File: config.mk
export PLATFORM = ihp-sg13g2
export DESIGN_NAME = cornet_bus_unit
export DESIGN_NICKNAME = d
export VERILOG_FILES = /design/src/rtl/cornet_bus_unit.sv
export SDC_FILE = /design/constraint.sdc
export NUM_CORES = 1
export LEC_CHECK = 0
export BUFFER_PORTS_ARGS = -buffer_cell sg13g2_buf_4
export CAP_MARGIN = 20
export CORE_MARGIN = 25
export CORE_UTILIZATION = 52
export CTS_CLUSTER_DIAMETER = 30
export DETAILED_ROUTE_END_ITERATION = 10
export HOLD_SLACK_MARGIN = 0.1
export PLACE_DENSITY_LB_ADDON = 0.2
export REMOVE_ABC_BUFFERS = 1
export SETUP_SLACK_MARGIN = 0.5
export SLEW_MARGIN = 30
export SYNTH_ARGS = -nofsm -noshare
export SYNTH_HDL_FRONTEND = slang
export SYNTH_SLANG_ARGS = --single-unit
File: constraint.sdc
create_clock -name clk -period 2.1 [get_ports clk]
set_clock_uncertainty 0.1 [all_clocks]
set_input_delay 0.21 -clock clk [delete_from_list [all_inputs] [get_ports clk]]
set_output_delay 0.21 -clock clk [all_outputs]
set_load 0.05 [all_outputs]
File: src/rtl/cornet_bus_unit.sv
// Cornet bus master: one engine serving instruction fetch and data clients over a shared
// 8-bit memory bus, with data-over-fetch priority, little-endian multi-beat transfers and beat timeout.
module cornet_bus_unit #(
  parameter int unsigned ADDR_WIDTH = 16,
  parameter int unsigned MAX_BYTES  = 4,
  parameter int unsigned LEN_WIDTH  = 3,
  parameter int unsigned TIMEOUT    = 255
) (
  input  logic                   clk,
  input  logic                   reset_n,
  input  logic                   fetch_valid,
  input  logic [ADDR_WIDTH-1:0]  fetch_addr,
  output logic                   fetch_ready,
  output logic                   fetch_done,
  output logic [7:0]             fetch_data,
  input  logic                   req_valid,
  input  logic                   req_write,
  input  logic [ADDR_WIDTH-1:0]  req_addr,
  input  logic [LEN_WIDTH-1:0]   req_len,
  input  logic [8*MAX_BYTES-1:0] req_wdata,
  output logic                   req_ready,
  output logic                   resp_valid,
  output logic [8*MAX_BYTES-1:0] resp_rdata,
  output logic                   resp_err,
  output logic                   busy,
  output logic [ADDR_WIDTH-1:0]  addr,
  output logic                   rd_req,
  output logic                   wr_en,
  output logic [7:0]             wr_data,
  input  logic [7:0]             rd_data,
  input  logic                   ready
);
  localparam int unsigned          DW       = 8 * MAX_BYTES;
  localparam logic [15:0]          TMO_LAST = 16'(TIMEOUT - 1);
  localparam logic [LEN_WIDTH-1:0] LEN_MAX  = LEN_WIDTH'(MAX_BYTES);

  typedef enum logic [1:0] {ST_IDLE, ST_ISSUE, ST_WAIT} state_t;

  state_t                state_q;
  state_t                state_next;
  logic                  client_fetch_q;
  logic                  write_q;
  logic [ADDR_WIDTH-1:0] base_q;
  logic [LEN_WIDTH-1:0]  len_q;
  logic [LEN_WIDTH-1:0]  beat_q;
  logic [LEN_WIDTH-1:0]  eff_len;
  logic [DW-1:0]         wdata_q;
  logic [DW-1:0]         rbuf_q;
  logic [DW-1:0]         rbuf_next;
  logic [7:0]            wbyte_next;
  logic [15:0]           tcount_q;
  logic                  accept;
  logic                  last_beat;
  logic                  beat_adv;
  logic                  finish;
  logic                  timed_out;

  assign busy      = (state_q != ST_IDLE);
  assign accept    = req_ready | fetch_ready;
  assign last_beat = (beat_q == len_q - 1'b1);

  always_comb begin
    if (req_len == '0)
      eff_len = LEN_WIDTH'(1);
    else if (req_len > LEN_MAX)
      eff_len = LEN_MAX;
    else
      eff_len = req_len;
  end

  // Accumulator with the current beat's byte merged, and the byte for the following beat.
  always_comb begin
    rbuf_next  = rbuf_q;
    wbyte_next = '0;
    for (int unsigned i = 0; i < MAX_BYTES; i++) begin
      if (i == 32'(beat_q))
        rbuf_next[8*i +: 8] = rd_data;
      if (i == 32'(beat_q) + 32'd1)
        wbyte_next = wdata_q[8*i +: 8];
    end
  end

  always_ff @(posedge clk) begin
    if (!reset_n)
      state_q <= ST_IDLE;
    else
      state_q <= state_next;
  end

  always_comb begin
    state_next  = state_q;
    req_ready   = 1'b0;
    fetch_ready = 1'b0;
    beat_adv    = 1'b0;
    finish      = 1'b0;
    timed_out   = 1'b0;
    case (state_q)
      ST_IDLE: begin
        req_ready   = req_valid;
        fetch_ready = fetch_valid & ~req_valid;
        if (req_valid | fetch_valid)
          state_next = ST_ISSUE;
      end
      ST_ISSUE: state_next = ST_WAIT;
      ST_WAIT: begin
        if (ready) begin
          if (last_beat) begin
            finish     = 1'b1;
            state_next = ST_IDLE;
          end else begin
            beat_adv   = 1'b1;
            state_next = ST_ISSUE;
          end
        end else if (tcount_q == TMO_LAST) begin
          finish     = 1'b1;
          timed_out  = 1'b1;
          state_next = ST_IDLE;
        end
      end
      default: state_next = ST_IDLE;
    endcase
  end

  // Bus strobes are launched on the edge entering ISSUE so they are visible for the ISSUE cycle.
  always_ff @(posedge clk) begin
    if (!reset_n) begin
      client_fetch_q <= 1'b0;
      write_q        <= 1'b0;
      base_q         <= '0;
      len_q          <= '0;
      beat_q         <= '0;
      wdata_q        <= '0;
      rbuf_q         <= '0;
      tcount_q       <= '0;
      addr           <= '0;
      rd_req         <= 1'b0;
      wr_en          <= 1'b0;
      wr_data        <= '0;
      resp_valid     <= 1'b0;
      resp_rdata     <= '0;
      resp_err       <= 1'b0;
      fetch_done     <= 1'b0;
      fetch_data     <= '0;
    end else begin
      rd_req     <= 1'b0;
      wr_en      <= 1'b0;
      resp_valid <= 1'b0;
      fetch_done <= 1'b0;
      resp_err   <= 1'b0;

      if (accept) begin
        client_fetch_q <= fetch_ready;
        write_q        <= req_ready & req_write;
        base_q         <= req_ready ? req_addr : fetch_addr;
        len_q          <= req_ready ? eff_len : LEN_WIDTH'(1);
        wdata_q        <= req_wdata;
        rbuf_q         <= '0;
        beat_q         <= '0;
        addr           <= req_ready ? req_addr : fetch_addr;
        if (req_ready & req_write) begin
          wr_en   <= 1'b1;
          wr_data <= req_wdata[7:0];
        end else begin
          rd_req <= 1'b1;
        end
      end

      if (state_q == ST_ISSUE)
        tcount_q <= '0;

      if (state_q == ST_WAIT) begin
        if (ready && !write_q)
          rbuf_q <= rbuf_next;
        if (!ready)
          tcount_q <= tcount_q + 16'd1;
      end

      if (beat_adv) begin
        beat_q <= beat_q + 1'b1;
        addr   <= base_q + ADDR_WIDTH'(beat_q + 1'b1);
        if (write_q) begin
          wr_en   <= 1'b1;
          wr_data <= wbyte_next;
        end else begin
          rd_req <= 1'b1;
        end
      end

      if (finish) begin
        resp_err <= timed_out;
        if (client_fetch_q) begin
          fetch_done <= 1'b1;
          fetch_data <= timed_out ? 8'h00 : rd_data;
        end else begin
          resp_valid <= 1'b1;
          if (!write_q)
            resp_rdata <= timed_out ? rbuf_q : rbuf_next;
        end
      end
    end
  end

endmodule
==> reports/results.ini, run 1 <==
[status]
status = finished with violations
violations = fanout limit

[clocking]
cts_buffer_depth = 3
clkSlewWorstSetupHoldPaths_ns = 0.03
cts_root_buf = buf_8
cts_made_buffers = 49
cts_sinks = 167
htreeDepth = 5
cts_tree = done
insertion_delay_ns = 0.37

[run]
cap_violations = 0

[cells_and_area]
nets = 1547
area_growth_pct = 39.89
mostFrequentLayoutCell = tiehi
drive_gt1_frac = 0.2237
design_area_mm2 = 0.02281
final_cell_mix = tiehi (167), buf_4 (166), dfrbpq_1 (161)
fin_util = 0.7427
diodes = 0

[critical_path]
crit_required_ns = 2.23
critPathKind = reg -> reg
crit_fanout = 7
crit_arrival_ns = 1.70
startpoint_type = flop
critPathCaptureType = flop

[placement]
hpwl_um = 26350
dpl_cell_area_mm2 = 0.01945
port_buffers = 152
place_worst_setup_slack_ns = 0.3785
place.gp.congestion = 0.5397

[grt]
grt_pass1_vias = 8198
track_usage = 0.09179
overflow = 0
antenna_found_initial = 0
grt_max_degree = 17
grt_pass1_wl_um = 55410

[detailed_routing]
drtAntennaViolNets = 0
drc = 0
vias = 8068
firstDrtPassIters = 4
drt-total-wl_um = 36320
wl_per_cell_um = 24.69
routed_via_density = 5.485
drt_iter0_drc = 392

[yosys]
syn_area_per_cell_um2 = 16.81
synth.distinct_cells = 40
synthesis.area_mm2 = 0.01631
syn_inst = 970
yosys_warnings = 1
ys_seq_area_frac = 0.5018
yosys_register_bits = 167

[floorplan]
tap_cells = 0
die_h_um = 227.1
dieArea_mm2 = 0.05157
initial_core_util = 0.5309
ios = 153
die_w_um = 227.1
rows = 46
core_area_mm2 = 0.03071

[power]
total_power_mw = 8.719
p_leak_nw = 684.2
powerDensity_mw_per_mm2 = 382.2
ir_worst_vdd_v = 0.009875

[sta]
fin_crit_ns = 1.564
drv_fanout = 1
finalHoldViolations = 0
rsz0062_at_grt = true
setup_ws_ns = 0.5356
drv_slew = 0
period_share = 0.7449
slew_headroom = 0.8750
fmax_ghz = 0.6392
finalSetupViolations = 0
worst_pin_slew_ns = 0.3133

[min_path]
worstHoldPathType = in -> reg

synth_stat cells (all sizes together):
cell	count	area (µm²)
nand3b	4	50.80
dfrbpq	167	8181
or2	9	83.46
nand2	148	1078
o21ai	53	480.8
xnor2	9	130.6
and2	24	217.7
nand4	7	76.20
a21oi	106	972.5
nand2b	9	81.65
a22oi	29	314.6
or3	8	101.6
a221oi	3	43.55
and4	1	14.52
xor2	3	43.55
buf	88	981.6
or4	3	45.36
a21o	5	65.32
inv	21	114.3
nor2b	7	63.50
nor4	5	97.98
nor3	23	223.2
mux2	63	1158
nand3	50	453.6
nor2	97	881.8
and3	27	342.9
tiehi	1	7.258
layer usage:
layer	global-route usage	up-vias	wire length, µm
Metal5	0	-	3
Metal4	0	2	1072
Metal3	0.1439	182	15690
Metal2	0.2327	3613	19550
Metal1	-	4271	-
path summary, 6_finish.rpt:
| kind | from | slack, ns | endpoint | cells past startpoint |
|---|---|---|---|---|
| worst max-delay path | beat_q[2] | 0.54 | resp_rdata[3] | 9 |
| worst min-delay path | req_valid | 0.17 | write_q | 4 |
| worst max register to register | beat_q[2] | 0.54 | resp_rdata[3] | 9 |
| worst min register to register | wdata_q[17] | 0.20 | wdata_q[17] | 2 |
cells by family after synthesis:
kind of cell    Yosys count  synth area share
compound gates          196            0.1151
xor+xnor                 12           0.01068
buf+inv                 109           0.06721
flops                   167            0.5018
mux                      63           0.07100
other cells               1         0.0004451
simple gates            422            0.2338
power breakdown:
group | switching, mW | internal (mW) | total [mW]
Combinational | 0.473 | 0.390 | 0.863
Sequential | 0.0604 | 4.48 | 4.54
Clock | 1.05 | 2.27 | 3.31
flip-flops by register name, indices dropped and copies added, names as in the netlist, 2 cells and up:
register,flops
wr_data,8
wdata_q,24
len_q,3
base_q,16
rbuf_q,32
addr,16
tcount_q,16
state_q,2
resp_rdata,32
fetch_data,8
beat_q,3
timing repair:
| action | 4_1_cts | 5_1_grt |
|---|---|---|
| hold buffers | 80 | 0 |
| pin swaps | 10 | 13 |
| setup buffers | 14 | 24 |
| endpoints found under the hold margin | 87 | 0 |
| endpoints found under the setup margin | 69 | 121 |
| gates resized for setup | 20 | 36 |
area by class of cell:
cell class | instances | area (µm²)
Tie cell | 167 | 1212
Timing Repair Buffer | 367 | 4665
Fill cell | 1307 | 7904
Inverter | 21 | 116.1
Clock inverter | 7 | 38.10
Sequential cell | 167 | 8192
Clock buffer | 49 | 1504
Multi-Input combinational cell | 693 | 7083
worst max-delay path: stages (launching register included):
cell	delay, ns
dfrbpq_2	0.22
xnor2_1	0.11
buf_2	0.12
or4_2	0.24
nand3_1	0.06
buf_4	0.11
a21o_2	0.16
buf_2	0.15
nor2_1	0.06
nor3_1	0.10
through the flow:
stage / instances / TNS [ns] / hold WS (ns)
global route: 1471 / 0 / 0.1910
finish: 1471 / 0 / 0.1734
floorplan: 1048 / -105.85 / 0.1737
global placement: 1297 / 0 / 0.1867
detailed placement: 1297 / 0 / 0.1912
CTS: 1447 / 0 / 0.1999
(Power assumes the default switching activity.)
==> run 2: changes to the inputs <==
==> constraint.sdc (replaced) <==
create_clock -name clk -period 1.3 [get_ports clk]
set_clock_uncertainty 0.1 [all_clocks]
set_input_delay 0.13 -clock clk [delete_from_list [all_inputs] [get_ports clk]]
set_output_delay 0.13 -clock clk [all_outputs]
set_load 0.05 [all_outputs]
==> run 2 against run 1 <==
Net effect:
- the run ends with hold timing, fanout limit, setup timing unresolved
- clock-buffer cell count is the same
- largest cell class is now non-clock buffers
- sequential cell count is the same
- sequential power grew 63%
- core utilization grew 19 points
- cell count grew 16%
- highest routed layer unchanged
- die area is the same
- fmax shrank 10%
==> reports/results.ini, run 2 (synthesis results as in run 1) <==
[status]
status = finished with violations
violations = hold timing, fanout limit, setup timing

[floorplan]
dieArea_mm2 = 0.05157
rows = 46
tap_cells = 0
initial_core_util = 0.5309
core_area_mm2 = 0.03071
die_h_um = 227.1
die_w_um = 227.1
ios = 153

[clocking]
cts_tree = done
insertion_delay_ns = 0.39
clkSlewWorstSetupHoldPaths_ns = 0.03
cts_buffer_depth = 3
cts_made_buffers = 49
cts_root_buf = buf_8
cts_sinks = 167
htreeDepth = 5

[cells_and_area]
top_regs = rbuf_q x32, resp_rdata x32, wdata_q x24
design_area_mm2 = 0.02854
nets = 1783
final_cell_mix = buf_1 (211), tiehi (167), buf_8 (161)
instances_no_fill = 1707
diodes = 0
mostFrequentLayoutCell = buf_1
fin_util = 0.9291
drive_gt1_frac = 0.4200
area_growth_pct = 75.01

[run]
cap_violations = 0

[detailed_routing]
drt-total-wl_um = 65510
wl_metal2_um = 30320
route.metal3.wl_um = 23640
drtAntennaViolNets = 0
wl_metal4_um = 11330
firstDrtPassIters = 5
drt_iter0_drc = 1324
vias = 11580
drc = 0
wl_per_cell_um = 38.37
routed_via_density = 6.783

[sta]
finalSetupViolations = 164
drv_fanout = 1
rsz0062_at_grt = true
setup_ws_ns = -0.4479
fmax_ghz = 0.5721
fin_crit_ns = 1.748
worst_pin_slew_ns = 0.2957
finalHoldViolations = 1
fin_hold_ws_ns = -0.06210
period_share = 1.345
slew_headroom = 0.8821
drv_slew = 0

[critical_path]
crit_fanout = 7
critPathCaptureType = flop
crit_required_ns = 1.45
crit_arrival_ns = 1.90
startpoint_type = flop
critPathKind = reg -> reg

[grt]
overflow = 0
track_usage = 0.1274
grt_max_degree = 17
antenna_found_initial = 0
grt_pass1_wl_um = 74810
grt_pass1_vias = 9952

[power]
total_power_mw = 15.71
ir_worst_vdd_v = 0.005602
powerDensity_mw_per_mm2 = 550.5
p_leak_nw = 558.4

[placement]
dp_cells = 1422
hpwl_um = 27430
place_worst_setup_slack_ns = -0.2154
dpl_cell_area_mm2 = 0.02077
port_buffers = 152
place.gp.congestion = 0.5399

[min_path]
worstHoldPathType = in -> reg

==> run 2: changes by cell type in the layout (fill, tap and decap cells not counted), sizes merged <==
cell,before,now
buf,336,572
==> run 2: critical path: stages (launching register included) <==
cell	delay (ns)
dfrbpq_1	0.20
xnor2_1	0.16
buf_2	0.14
buf_1	0.09
nand4_1	0.18
nand3_1	0.13
buf_1	0.11
a21o_2	0.21
buf_8	0.13
o21ai_1	0.07
a21oi_1	0.11
==> run 2: per-stage QoR <==
| step | hold WS (ns) | TNS, ns |
|---|---|---|
| final | -0.06210 | -39.04 |
| after global routing | -0.08750 | -45.86 |
| after CTS | -0.01360 | -9.774 |
| after global placement | 0.1869 | -8.349 |
| after floorplan | 0.1165 | -201.22 |
| after detailed placement | 0.1892 | -11.57 |
==> run 2: cell type report <==
| class | count | area (µm²) |
|---|---|---|
| timing repair buffer | 603 | 9364 |
| sequential | 167 | 8314 |
| multi-input combinational | 693 | 7971 |
| fill | 501 | 2177 |
| clock buffer | 49 | 1504 |
| tie | 167 | 1212 |
| inverter | 21 | 134.3 |
| clock inverter | 7 | 38.10 |
==> run 2: worst paths after layout <==
path                     from              to  slack (ns)  cells past startpoint
hold / removal      req_write         write_q       -0.06                      4
setup reg to reg     len_q[2]  resp_rdata[31]       -0.45                     10
setup / recovery     len_q[2]  resp_rdata[31]       -0.45                     10
hold reg to reg   wdata_q[16]     wdata_q[16]        0.20                      2
==> run 2: report_power, final <==
| part | switching (mW) | total, mW | internal [mW] |
|---|---|---|---|
| logic | 1.27 | 2.68 | 1.41 |
| registers | 0.140 | 7.40 | 7.26 |
| clock network | 1.96 | 5.63 | 3.67 |
| total | 3.36 | 15.7 | 12.3 |
==> run 2: routing by layer <==
metal / part of all wire / vias to the layer above / GRT usage
Metal5: 0.0034 / - / 0
Metal4: 0.17 / 41 / 0.02002
Metal3: 0.36 / 1262 / 0.1705
Metal2: 0.46 / 5514 / 0.3403
Metal1: - / 4762 / -
==> run 2: timing repair <==
| action | in CTS | in global routing |
|---|---|---|
| setup buffers | 79 | 70 |
| pin swaps | 136 | 103 |
| gates resized for setup | 345 | 232 |
| hold buffers | 80 | 1 |
| hold endpoints to repair | 142 | 28 |
| setup endpoints to repair | 239 | 239 |
==> run 3: changes to the inputs <==
--- a/config.mk
+++ b/config.mk
@@ -7,8 +7,10 @@
 export LEC_CHECK = 0
 export BUFFER_PORTS_ARGS = -buffer_cell sg13g2_buf_4
 export CAP_MARGIN = 20
+export CELL_PAD_IN_SITES_DETAIL_PLACEMENT = 0
+export CELL_PAD_IN_SITES_GLOBAL_PLACEMENT = 1
 export CORE_MARGIN = 25
-export CORE_UTILIZATION = 52
+export CORE_UTILIZATION = 41
 export CTS_CLUSTER_DIAMETER = 30
 export DETAILED_ROUTE_END_ITERATION = 10
 export HOLD_SLACK_MARGIN = 0.1
==> run 3 against run 2 <==
Net effect:
- the flow still finishes with violations (hold timing, fanout limit, setup timing)
- combinational power shrank 4%
- global-route usage shrank 4.1 points
- sequential cell count is the same
- clock-buffer cell count is the same
- critical path depth is the same
- core utilization shrank 20 points
- sequential power is essentially flat
- clock power shrank 3.7%
- final area grew 0.27%
- routed wire length shrank 35%
- worst setup slack gained 0.21 ns
- largest cell class unchanged
==> reports/results.ini, run 3 (synthesis results as in run 1) <==
[status]
status = finished with violations
violations = hold timing, fanout limit, setup timing

[clocking]
htreeDepth = 5
cts_root_buf = buf_8
cts_made_buffers = 49
insertion_delay_ns = 0.37
clkSlewWorstSetupHoldPaths_ns = 0.03
cts_buffer_depth = 3
cts_tree = done
cts_sinks = 167

[detailed_routing]
drt_iter0_drc = 487
wl_per_cell_um = 25.05
vias = 8769
route.metal3.wl_um = 16870
wl_metal4_um = 824
routed_via_density = 5.131
drtAntennaViolNets = 0
firstDrtPassIters = 4
wl_metal2_um = 25120
drt-total-wl_um = 42820
drc = 0

[critical_path]
regToRegStartpoint = beat_q[2]
r2r_end = fetch_data[0]
crit_arrival_ns = 1.68
critPathKind = reg -> reg
critPathCaptureType = flop
worst_path_most_repeated_cell = buf_1
worstSetupStartpoint = beat_q[2]
reg2regPathDepth = 10
reg2reg_slack_ns = -0.24
critPathMaxStageDelay_ns = 0.21
startpoint_type = flop
crit_required_ns = 1.45
path_cells = xnor2_1 > mux2_1 > buf_1 > buf_1 > buf_1 > a22oi_1 > o21ai_1 > nand2_2 > buf_8 > mux2_1
crit_slowest_cell = mux2_1
crit_fanout = 8

[grt]
grt_max_degree = 17
track_usage = 0.08653
antenna_found_initial = 0
overflow = 0
grt_pass1_wl_um = 62600
grt_pass1_vias = 9179

[sta]
drv_slew = 0
setup_ws_ns = -0.2353
finalHoldViolations = 1
fmax_ghz = 0.6513
drv_fanout = 1
rsz0062_at_grt = true
slew_headroom = 0.8969
setup_tns_ns = -13.47
period_share = 1.181
fin_hold_ws_ns = -0.03317
finalSetupViolations = 103
fin_crit_ns = 1.535
worst_pin_slew_ns = 0.2586

[floorplan]
die_w_um = 249.4
initial_core_util = 0.4175
die_h_um = 249.4
tap_cells = 0
ios = 153
core_area_mm2 = 0.03906
rows = 52
dieArea_mm2 = 0.06221

[run]
cap_violations = 0

[power]
ir_worst_vdd_v = 0.01755
powerDensity_mw_per_mm2 = 536.4
p_leak_nw = 974.3

[min_path]
holdPathEnd = write_q
hp-start = req_write
holdPathStages = 4
worstHoldPathType = in -> reg

[placement]
place_worst_setup_slack_ns = -0.2061
port_buffers = 152
place.gp.congestion = 0.5252
hpwl_um = 28370

[cells_and_area]
mostFrequentLayoutCell = buf_1
multi_input_area_mm2 = 0.008141
fin_util = 0.7326
fillers = 1646
area_growth_pct = 75.49
drive_gt1_frac = 0.4295
final_cell_mix = buf_1 (231), tiehi (167), buf_8 (166)
diodes = 0
top_regs = rbuf_q x32, resp_rdata x32, wdata_q x24
nets = 1785
area.sequential_mm2 = 0.008312

==> run 3: timing repair <==
item                                   CTS  global route
setup buffers                           96            44
gates resized for setup                366           208
pin swaps                              179           137
hold buffers                            80             1
setup endpoints to repair              239           239
endpoints found under the hold margin  142            18
==> run 3: worst max-delay path by stage <==
| stage | slack, ns | end |
|---|---|---|
| 2_1_floorplan | -2.55 | beat_q[1] |
| 3_3_place_gp | -0.23 | addr[13] |
| 3_5_place_dp | -0.21 | resp_rdata[31] |
| 4_1_cts | -0.19 | resp_rdata[9] |
| 5_1_grt | -0.32 | wr_data[5] |
| 6_report | -0.24 | fetch_data[0] |
==> run 3: cell type report <==
| cell class | instances | share of cell area |
|---|---|---|
| repair buffers | 605 | 0.3241 |
| tie cells | 167 | 0.04236 |
| clock buffers | 49 | 0.05256 |
| multi-input cells | 693 | 0.2845 |
| clock inverters | 7 | 0.001332 |
| inverters | 21 | 0.004629 |
| flip-flops and latches | 167 | 0.2905 |
==> run 3: layer usage <==
layer,global-route usage,vias up,share of wire
Metal1,-,4759,-
Metal2,0.2269,3899,0.59
Metal3,0.1293,111,0.39
Metal4,0.0002792,0,0.019
Metal5,0,-,0
==> run 3: report_power, final <==
part           internal, mW  total [mW]  switching [mW]
logic                  1.49        2.56            1.07
clock network          3.67        5.42            1.75
registers              7.26        7.37           0.106
==> run 3: critical path: cells and delay by family, from the launching register on <==
family	cells	cell delay (ns)
AOI/OAI and AO/OA	2	0.21
muxes	2	0.37
and+or+nand+nor	1	0.08
xor gates and xnor gates	1	0.15
buffers and inverters	4	0.30
DFF	1	0.20
==> run 3: stage by stage <==
step / cell area, µm² / std cells / power [mW]
global route: 28610 / 1709 / 15.81
global placement: 20900 / 1431 / 8.702
finish: 28610 / 1709 / 15.35
detailed placement: 20910 / 1432 / 8.713
CTS: 26810 / 1664 / 14.93
floorplan: 16530 / 1048 / 8.032
